### src/rtl/mult_share_arbiter.sv
// ---------------------------------------------------------------------------
// mult_share_arbiter
//
// Shares one sequential multiplier between two requesters. A round-robin
// arbiter picks an owner, the owner's operands are latched, then fed to the
// multiplier as two load pulses (A then B) separated by gap cycles so the
// multiplier's load one-shot re-arms. A start pulse follows, the arbiter
// waits for mul_ready, captures mul_result and pulses done for the owner.
//
// Parameters
//   WORD_LENGTH : operand width of the shared multiplier
//   TIMEOUT     : maximum WAIT cycles before aborting (timeout build only)
//
// Ports
//   clk                 : clock, rising edge
//   reset               : asynchronous active-low reset
//   req_0/req_1         : operation requests
//   a_0/a_1, b_0/b_1    : operands per requester
//   op_0/op_1           : add/sub select per requester
//   grant_0/grant_1     : current owner of the multiplier
//   done_0/done_1       : one-cycle completion pulses
//   result              : last captured product
//   error               : last operation timed out
//   busy                : arbiter not idle
//   mul_load/mul_data   : operand load strobe and data to the multiplier
//   mul_start/mul_op    : start strobe and op select to the multiplier
//   mul_ready/mul_result: multiplier completion flag and product
//
// Build option
//   MULT_ARB_TIMEOUT_EN : when defined, WAIT is bounded by TIMEOUT cycles;
//                         on expiry the operation finishes with result=0
//                         and error=1. When undefined, error is tied low
//                         and no counter exists.
// ---------------------------------------------------------------------------
module mult_share_arbiter #(
    parameter int WORD_LENGTH = 5,
    parameter int TIMEOUT     = 4*WORD_LENGTH+8
) (
    input  logic                     clk,
    input  logic                     reset,
    input  logic                     req_0,
    input  logic                     req_1,
    input  logic [WORD_LENGTH-1:0]   a_0,
    input  logic [WORD_LENGTH-1:0]   a_1,
    input  logic [WORD_LENGTH-1:0]   b_0,
    input  logic [WORD_LENGTH-1:0]   b_1,
    input  logic                     op_0,
    input  logic                     op_1,
    output logic                     grant_0,
    output logic                     grant_1,
    output logic                     done_0,
    output logic                     done_1,
    output logic [2*WORD_LENGTH-1:0] result,
    output logic                     error,
    output logic                     busy,
    output logic                     mul_load,
    output logic                     mul_start,
    output logic                     mul_op,
    output logic [WORD_LENGTH-1:0]   mul_data,
    input  logic                     mul_ready,
    input  logic [2*WORD_LENGTH-1:0] mul_result
);

    typedef enum logic [3:0] {
        IDLE,
        GRANT,
        LOAD_A,
        GAP_A,
        LOAD_B,
        GAP_B,
        START,
        WAIT,
        DONE
    } state_t;

    state_t                   state_q, state_d;
    logic                     owner_q, owner_d;   // 0 = port 0, 1 = port 1
    logic                     last_q, last_d;     // port served most recently
    logic [WORD_LENGTH-1:0]   a_q, a_d;
    logic [WORD_LENGTH-1:0]   b_q, b_d;
    logic                     op_q, op_d;
    logic [2*WORD_LENGTH-1:0] result_q, result_d;
    logic                     pick;

`ifdef MULT_ARB_TIMEOUT_EN
    localparam int CNT_W = $clog2(TIMEOUT+1);
    logic [CNT_W-1:0] cnt_q, cnt_d;
    logic             error_q, error_d;
`endif

    // Next-state logic
    always_comb begin
        state_d  = state_q;
        owner_d  = owner_q;
        last_d   = last_q;
        a_d      = a_q;
        b_d      = b_q;
        op_d     = op_q;
        result_d = result_q;
        pick     = 1'b0;
`ifdef MULT_ARB_TIMEOUT_EN
        cnt_d    = '0;
        error_d  = error_q;
`endif

        case (state_q)
            IDLE: begin
                if (req_0 || req_1) begin
                    // Contention goes to the port not served last; a lone
                    // request is granted directly.
                    pick    = (req_0 && req_1) ? ~last_q : req_1;
                    owner_d = pick;
                    last_d  = pick;
                    // Operands are captured on entry to GRANT so they are
                    // stable for the whole operation, mul_op included.
                    a_d     = pick ? a_1  : a_0;
                    b_d     = pick ? b_1  : b_0;
                    op_d    = pick ? op_1 : op_0;
                    state_d = GRANT;
                end
            end
            GRANT:  state_d = LOAD_A;
            LOAD_A: state_d = GAP_A;
            GAP_A:  state_d = LOAD_B;
            LOAD_B: state_d = GAP_B;
            GAP_B:  state_d = START;
            START:  state_d = WAIT;
            WAIT: begin
                if (mul_ready) begin
                    // Captured on entry to DONE so result is valid while
                    // done pulses.
                    result_d = mul_result;
`ifdef MULT_ARB_TIMEOUT_EN
                    error_d  = 1'b0;
`endif
                    state_d  = DONE;
                end
`ifdef MULT_ARB_TIMEOUT_EN
                else if (cnt_q == CNT_W'(TIMEOUT-1)) begin
                    result_d = '0;
                    error_d  = 1'b1;
                    state_d  = DONE;
                end else begin
                    cnt_d = cnt_q + 1'b1;
                end
`endif
            end
            DONE:    state_d = IDLE;
            default: state_d = IDLE;
        endcase
    end

    always_ff @(posedge clk or negedge reset) begin
        if (!reset) begin
            state_q  <= IDLE;
            owner_q  <= 1'b0;
            last_q   <= 1'b1;   // favours port 0 on the first contention
            a_q      <= '0;
            b_q      <= '0;
            op_q     <= 1'b0;
            result_q <= '0;
        end else begin
            state_q  <= state_d;
            owner_q  <= owner_d;
            last_q   <= last_d;
            a_q      <= a_d;
            b_q      <= b_d;
            op_q     <= op_d;
            result_q <= result_d;
        end
    end

`ifdef MULT_ARB_TIMEOUT_EN
    always_ff @(posedge clk or negedge reset) begin
        if (!reset) begin
            cnt_q   <= '0;
            error_q <= 1'b0;
        end else begin
            cnt_q   <= cnt_d;
            error_q <= error_d;
        end
    end

    assign error = error_q;
`else
    assign error = 1'b0;
`endif

    // Outputs decode straight from the state register so an asserted reset
    // drops them without waiting for a clock edge.
    always_comb begin
        busy      = (state_q != IDLE);
        grant_0   = busy && !owner_q;
        grant_1   = busy &&  owner_q;
        mul_load  = (state_q == LOAD_A) || (state_q == LOAD_B);
        mul_start = (state_q == START);
        mul_op    = busy ? op_q : 1'b0;
        done_0    = (state_q == DONE) && !owner_q;
        done_1    = (state_q == DONE) &&  owner_q;
        mul_data  = '0;
        if (state_q == LOAD_A) mul_data = a_q;
        if (state_q == LOAD_B) mul_data = b_q;
    end

    assign result = result_q;

endmodule

### config.mk
export PLATFORM = asap7
export DESIGN_NAME = mult_share_arbiter
export DESIGN_NICKNAME = d
export VERILOG_FILES = /design/src/rtl/mult_share_arbiter.sv
export SDC_FILE = /design/constraint.sdc
export NUM_CORES = 1
export LEC_CHECK = 0
export BUFFER_PORTS_ARGS = -buffer_cell BUFx2_ASAP7_75t_R
export CORE_MARGIN = 1
export CORE_UTILIZATION = 40
export CORNER = BC
export CTS_CLUSTER_SIZE = 20
export DETAILED_ROUTE_END_ITERATION = 12
export PLACE_DENSITY = 0.71
export SYNTH_ARGS = -nofsm -noshare
export SYNTH_HDL_FRONTEND = slang
export SYNTH_SLANG_ARGS = --single-unit
export TNS_END_PERCENT = 30
### constraint.sdc
# times in ps, capacitances in fF
create_clock -name clk -period 275 [get_ports clk]
set_input_delay 55 -clock clk [delete_from_list [all_inputs] [get_ports clk]]
set_output_delay 55 -clock clk [all_outputs]
set_load 5 [all_outputs]
; ---- Word-level counts from Yosys, hierarchy flattened
; Cells that the tools add are included.
[totals]
mem_count = 0
mem_bits_rw = 0
out_inout_bits = 24
latchBits = 0
romBits = 0
regBits = 27
input_bits = 37
[classes]
n_bitwise = 1
reduce_logical = 13
magnitude_cmp = 0
n_mux = 10
eq_ne = 10
shifts = 0
mul = 0
div_mod_pow = 0
add_sub_neg = 0
[ops]
columns = cell, count
row1 = case mux 4 bit (8 select lines), 1
row2 = 2-to-1 mux 5 bit, 4
row3 = "== test 4 x 3 -> 1 bit, second input constant", 4
row4 = "== test 4 x 2 -> 1 bit, second input constant", 2
row5 = 2-to-1 mux 4 bit, 2
row6 = AND reduction 2 bit, 3
row7 = logical AND 1 bit, 5
row8 = "== test 4 x 1 -> 1 bit, second input constant", 1
row9 = "== test 4 bit, second input constant", 1
row10 = zero test 4 bit, 1
row11 = "inequality test 2 bit, second input constant", 2
row12 = nonzero test 4 bit, 1
row13 = 2-to-1 mux 1 bit, 3
row14 = logical OR 1 bit, 2
row15 = zero test 1 bit, 1
row16 = NOT 1 bit, 1

; ---- Logic depth before layout (Yosys ltp)
; Gate-level depths: netlist of run 1.
[logic_depth]
word_depth = 3
depth_mapped = 6
depth_no_buf = 3

; ---- Least setup slack after synthesis of run 1
; No wires, ideal clock.
[synth_timing]
path_type = reg-to-output
start = reg state_q[0]
end = out mul_load
t_arrival_ps = 147.2
setup_slack_ps = 72.8
stages_incl_launch_ff = 6
required_ps = 220.0
path_cell_list = DFFASRHQNx1 -> BUFx2 -> NAND2x1 -> OR3x1 -> BUFx2 -> NAND2x1
[synth_between]
elab_chain_cells = 2
word_cells_on_any_way = 3
classes_between = 2 x eq/ne / 1 x reduce/logical
[synth_rtl]
columns = item, line
row1 = start: declaration, 76  ; state_t state_q, state_d;
row2 = start signal: assignment, 163  ; state_q <= state_d;
row3 = == test 4 x 2 -> 1 bit or == test 4 x 3 -> 1 bit (tied branches), 195  ; mul_load = (state_q == LOAD_A) || (state_q == LOAD_B);
row4 = logical OR 1 bit (*), 195
row5 = end: declaration, 56  ; output logic mul_load,
; Mark *: on every way between the ends. The rest lies on a longest branch, timed or not.

; ---- Worst setup path after layout of run 1
[layout_timing]
start = reg state_q[0]
end = out mul_data[1]
[layout_between]
elab_chain_cells = 3
word_cells_on_any_way = 4
classes_between = 2 x eq/ne / 2 x mux
[layout_rtl]
columns = item, line
row1 = == test 4 x 2 -> 1 bit, 201  ; if (state_q == LOAD_A) mul_data = a_q;
row2 = 2-to-1 mux 5 bit, 201
row3 = 2-to-1 mux 5 bit (*), 202  ; if (state_q == LOAD_B) mul_data = b_q;
row4 = end: declaration, 59  ; output logic [WORD_LENGTH-1:0] mul_data,
; Marks and branches as above.

==> flow_summary.toml, run 1 <==
[yosys]
ys_types = 26
netlist_instances = 176
ys_seq_area_share_pct = 40.55
yosys_warnings = 1
netlist_area_um2 = 25.24
synth_seq_cells = 27
synth_area_per_cell_um2 = 0.1434

[route]
wl_um = 523
antenna_left = 0
num_vias = 1920
vias_per_cell = 6.234
avgRoutedWirePerCell_um = 1.698
wl_m3_um = 246
drtIter0Drc = 64
wl_m4_um = 42
drc = 0
m2Wirelength_um = 186
drtPass1Iterations = 3

[sta]
period_share_pct = 94.22
setup_viol = 0
finalHoldViolCount = 0
tns_ps = 0
maxSlewHeadroom_pct = 71.73
fmax_mhz = 3859
clock_skew_ps = 3.233
tightest_slew_ps = 90.47
rsz0062_at_grt = "no"
maxSlewViolCount = 0
period_needed_ps = 259.1

[final_layout]
fin_util_pct = 50.66
fin_nets = 288
diodes = 0
drive_gt1_share_pct = 46.40
syn2layout_area_growth_pct = 23.92
fin_area_um2 = 31.27
n_fill_cell = 337

[setup_path]
worst-path-buf-inv = 2
crit_fanout = 6
reg2reg_from = "state_q[0]"
cp.arrival_ps = 204
endpoint_kind = "primary output"
critPathTopFamily = "flip-flops"
cpPeakStageDelay_ps = 60
critPathLaunch = "state_q[0]"
startpoint_type = "flop"
crit_type = "flop to primary output"
cpMaxStageDelayCell = "DFFASRHQNx1"
crit_required_ps = 220
cp_cell_sequence = "BUFx3 -> NAND2x1 -> OR3x1 -> OAI22x1 -> BUFx2"

[grt]
grt_util_m4_pct = 1.861
grt_pass1_vias = 1871
grt_max_degree = 28
grt_pass1_wl_um = 820
use_m2_pct = 13.44
m3_usage_pct = 12.38
gr-usage-all-layers_pct = 6.422
grt-ovfl-total = 0
grt.busiest_layer = "M2"

[clocking]
root_buffer = "BUFx2"
ctsHoldBuffers = 0
clk_latency_ps = 37
cts_buffers = 3
h-tree-depth = 1
tritoncts = "built"
clock_sinks = 27
cts_buffer_depth = 2
cts_resized = 0
clkTransAtPathRegs_ps = 33
cts_setup_buffers = 0

[power_and_ir_drop]
switchingPower_w = 0.0004119
p_per_area_nw_per_um2 = 31200
leakage_nw = 13.75
netSwitchingFraction_pct = 42.21
p_int_w = 0.0005640
total_power_w = 0.0009759
combPwrFrac_pct = 57.3
ir_worst_vdd_uv = 5476
power.share.clock_pct = 8.6
seq_power_share_pct = 34.1

[placement]
numPortBuffers = 59
routabilityCongestion = 0.5255
placed_cell_area_um2 = 30.56
hpwl_um = 403.8

[floorplanning]
start_util_pct = 40.88
core_area_um2 = 61.73
die_h_um = 9.943
num_rows = 29
die-area_um2 = 98.86
pin_count = 61
die_w_um = 9.943

[run_status]
status = "finished, final reports clean"

[run]
cap_violations = 0

[hold_path]
hold_class = "input pin to asynchronous set/reset pin"
sequential cells by signal, indices dropped and copies added (netlist names):
register / count
a_q: 5
state_q: 4
owner_q: 1
op_q: 1
last_q: 1
result: 10
b_q: 5
worst register-to-register path, stage delays in order, from the launching register on:
cell and delay (ps):
DFFASRHQNx1 61, BUFx3 22, AND4x1 32, BUFx3 30
NAND2x2 28, OA31x2 34
path summary, 6_finish.rpt:
| kind | end | slack, ps | cells after the start |
|---|---|---|---|
| max | mul_data[1] | 16 | 5 |
| min | result[8] | 22 | 1 |
| max reg2reg | b_q[0] | 56 | 5 |
| min reg2reg | result[4] | 50 | 2 |
| max in group asynchronous | last_q | 205 | 1 |
| min in group clk | state_q[1] | 40 | 3 |
cell usage in the layout (no fill, tap or decap):
cell | Yosys | final
AND4x1 | 1 | 1
TIELOx1 | 1 | 1
NAND2x2 | 1 | 1
XNOR2x2 | 1 | 1
NOR3x1 | 1 | 1
OR4x1 | 10 | 10
TIEHIx1 | 1 | 27
DFFASRHQNx1 | 27 | 27
AO21x1 | 13 | 13
BUFx2 | 14 | 62
OR3x1 | 3 | 3
OR5x1 | 1 | 1
INVx1 | 29 | 29
OR2x2 | 2 | 2
OAI22x1 | 5 | 5
BUFx12 | 0 | 1
AND3x1 | 2 | 2
BUFx3 | 0 | 5
OA211x2 | 23 | 23
OA31x2 | 11 | 11
NAND2x1 | 5 | 5
NOR2x1 | 4 | 4
OAI21x1 | 3 | 3
AND5x1 | 2 | 2
OA21x2 | 10 | 10
Yosys cell counts:
| cell | count | area, um^2 |
|---|---|---|
| OR5x1 | 1 | 0.1166 |
| AND5x1 | 2 | 0.2333 |
| TIELOx1 | 1 | 0.04374 |
| BUFx6f | 4 | 0.5832 |
| NAND2x1 | 5 | 0.4374 |
| NOR3x1 | 1 | 0.1604 |
| OAI21x1 | 3 | 0.3499 |
| BUFx2 | 14 | 1.021 |
| DFFASRHQNx1 | 27 | 10.24 |
| OA31x2 | 11 | 2.406 |
| OR4x1 | 10 | 1.021 |
| NOR2x1 | 4 | 0.3499 |
| BUFx4f | 1 | 0.1166 |
| OAI22x1 | 5 | 0.7290 |
| INVx1 | 29 | 1.268 |
| BUFx12f | 1 | 0.2624 |
| AND3x1 | 2 | 0.1750 |
| OA21x2 | 10 | 1.021 |
| OR2x2 | 2 | 0.1750 |
| OR3x1 | 3 | 0.2624 |
| TIEHIx1 | 1 | 0.04374 |
| NAND2x2 | 1 | 0.1458 |
| AND4x1 | 1 | 0.1021 |
| AO21x1 | 13 | 1.137 |
| OA211x2 | 23 | 2.683 |
| XNOR2x2 | 1 | 0.1604 |
cells by family (layout without fill, tap and decap cells):
family	count (synthesis)	count (layout)	share of synthesized area (%)
xor gates and xnor gates	1	1	0.6355
AOI/OAI and AO/OA	65	65	32.99
other	2	28	0.3466
and+or+nand+nor	32	32	12.59
buffers and inverters	49	97	12.88
DFF	27	27	40.55
through the flow:
stage	cells	hold slack (ps)	setup WS, ps
2_1_floorplan	202	29.21	72.83
3_3_place_gp	301	48.60	55.65
3_5_place_dp	301	48.96	53.47
4_1_cts	305	24.20	6.679
5_1_grt	308	21.78	7.366
6_report	308	22.48	15.90
routing by layer:
metal	vias up	share of wire, %
M5	0	9.2
M7	-	0
M4	51	8.0
M6	0	0
M2	1015	36
M3	117	47
M1	737	-
cell type report:
cell class,instances,area [um^2],area share [%]
Clock buffer,4,0.4520,1.445
Timing Repair Buffer,64,4.739,15.15
Multi-Input combinational cell,98,11.66,37.30
Sequential cell,27,10.24,32.73
Tie cell,28,1.225,3.916
Inverter,29,1.268,4.056
Tap cell,58,1.691,5.408
power by group through the flow:
stage / clock [W] / sequential, W / combinational, W
finish: 0.0000841 / 0.000333 / 0.000559
global route: 0.0000907 / 0.000337 / 0.000581
CTS: 0.0000858 / 0.000336 / 0.000546
detailed placement: 0 / 0.000342 / 0.000545
global placement: 0 / 0.000340 / 0.000541
floorplan: 0 / 0.000309 / 0.000502
(Power assumes the default switching activity.)
==> run 2: changes to the inputs <==
==> constraint.sdc (replaced) <==
# times in ps, capacitances in fF
create_clock -name clk -period 275 [get_ports clk]
set_input_delay 41.25 -clock clk [delete_from_list [all_inputs] [get_ports clk]]
set_output_delay 41.25 -clock clk [all_outputs]
set_load 5 [all_outputs]
==> flow_summary.toml, run 2 (same netlist as run 1, synthesis figures left out) <==
[route]
drtPass1Iterations = 4
vias_per_cell = 6.318
wl_um = 536
drc = 0
antenna_left = 0
avgRoutedWirePerCell_um = 1.757
num_vias = 1927
drtIter0Drc = 83

[setup_path]
cp.arrival_ps = 219
crit_type = "flop to primary output"
cp_cell_sequence = "AND4x1 -> NOR2x1 -> BUFx2"
cpPeakStageDelay_ps = 73
crit_required_ps = 234
crit_fanout = 18
reg2reg_from = "state_q[2]"
cpMaxStageDelayCell = "AND4x1"
critPathLaunch = "state_q[2]"
endpoint_kind = "primary output"
startpoint_type = "flop"

[final_layout]
diodes = 0
fin_nets = 285
syn2layout_area_growth_pct = 22.88
fin_util_pct = 50.24
largest_register_ffs = 10
layout_commonest_cell = "BUFx2"
layout_common_cells = "BUFx2, INVx1, DFFASRHQNx1, TIEHIx1, OA211x2"
drive_gt1_share_pct = 45.75

[grt]
grt-ovfl-total = 0
grt_pass1_vias = 1946
grt_max_degree = 28
gr-usage-all-layers_pct = 6.808
grt_pass1_wl_um = 863

[clocking]
h-tree-depth = 1
cts_resized = 0
root_buffer = "BUFx2"
cts_setup_buffers = 0
clk_latency_ps = 38
ctsHoldBuffers = 0
cts_buffer_depth = 2
cts_buffers = 3
tritoncts = "built"
clock_sinks = 27
clkTransAtPathRegs_ps = 34

[sta]
clock_skew_ps = 3.516
tightest_slew_ps = 109.6
fmax_mhz = 3840
finalHoldViolCount = 0
maxSlewHeadroom_pct = 65.75
rsz0062_at_grt = "no"
tns_ps = 0
setup_viol = 0
maxSlewViolCount = 0
period_share_pct = 94.70
worst_slack_ps = 14.57
period_needed_ps = 260.4

[floorplanning]
core_area_um2 = 61.73
pin_count = 61
start_util_pct = 40.88
die_h_um = 9.943
num_rows = 29
die_w_um = 9.943
die-area_um2 = 98.86

[run_status]
status = "finished, final reports clean"

[power_and_ir_drop]
switchingPower_w = 0.0004128
power.share.clock_pct = 8.8
p_per_area_nw_per_um2 = 31210
ir_worst_vdd_uv = 5522
leakage_nw = 13.53
netSwitchingFraction_pct = 42.65
p_int_w = 0.0005551
seq_power_share_pct = 33.5
combPwrFrac_pct = 57.7

[placement]
place_ws_ps = 59.85
numPortBuffers = 59
routabilityCongestion = 0.5228
hpwl_um = 415.5

[hold_path]
hold_class = "input pin to asynchronous set/reset pin"

[run]
cap_violations = 0
## run 2: metrics by stage
stage	power [W]	area, um^2	hold slack, ps	cells
finish	0.0009680	31.01	7.880	305
CTS	0.0009711	31.01	10.96	305
global placement	0.0008821	30.56	48.59	301
global route	0.001000	31.01	8.650	305
detailed placement	0.0008892	30.56	49.37	301
floorplan	0.0008111	26.38	15.46	202
## run 2: per-layer routing
metal	wire [um]	track usage, %	part of all wire (%)	vias up
M7	0	0	0	-
M6	0	0	0	0
M5	52	4.314	9.7	0
M4	35	1.820	6.5	50
M3	260	13.33	49	114
M2	188	14.01	35	1032
M1	-	-	-	731
## run 2: cell type report
type	instances	area, um^2
inverter	29	1.268
tie	28	1.225
fill	347	30.72
sequential	27	10.24
timing repair buffer	61	4.476
clock buffer	4	0.4520
tap	58	1.691
multi-input combinational	98	11.66
## run 2: power by group through the flow
stage               clock network, W  registers (W)  logic, W
floorplan                          0       0.000309  0.000502
global placement                   0       0.000328  0.000554
detailed placement                 0       0.000330  0.000560
CTS                        0.0000858       0.000324  0.000561
global route               0.0000899       0.000330  0.000580
finish                     0.0000852       0.000324  0.000559
## run 2: worst paths after layout
check	cells after the start	slack [ps]	to
setup / recovery	3	15	grant_0
setup reg to reg	3	53	b_q[2]
max in group asynchronous	1	220	last_q
hold / removal	1	8	result[2]
min in group clk	3	26	state_q[1]
hold reg to reg	2	50	result[9]
## run 2: critical path: cells and delay by family, from the launching register on
kind                   cells  cell delay (ps)
DFF                        1               65
buffers and inverters      1               23
and+or+nand+nor            2               89
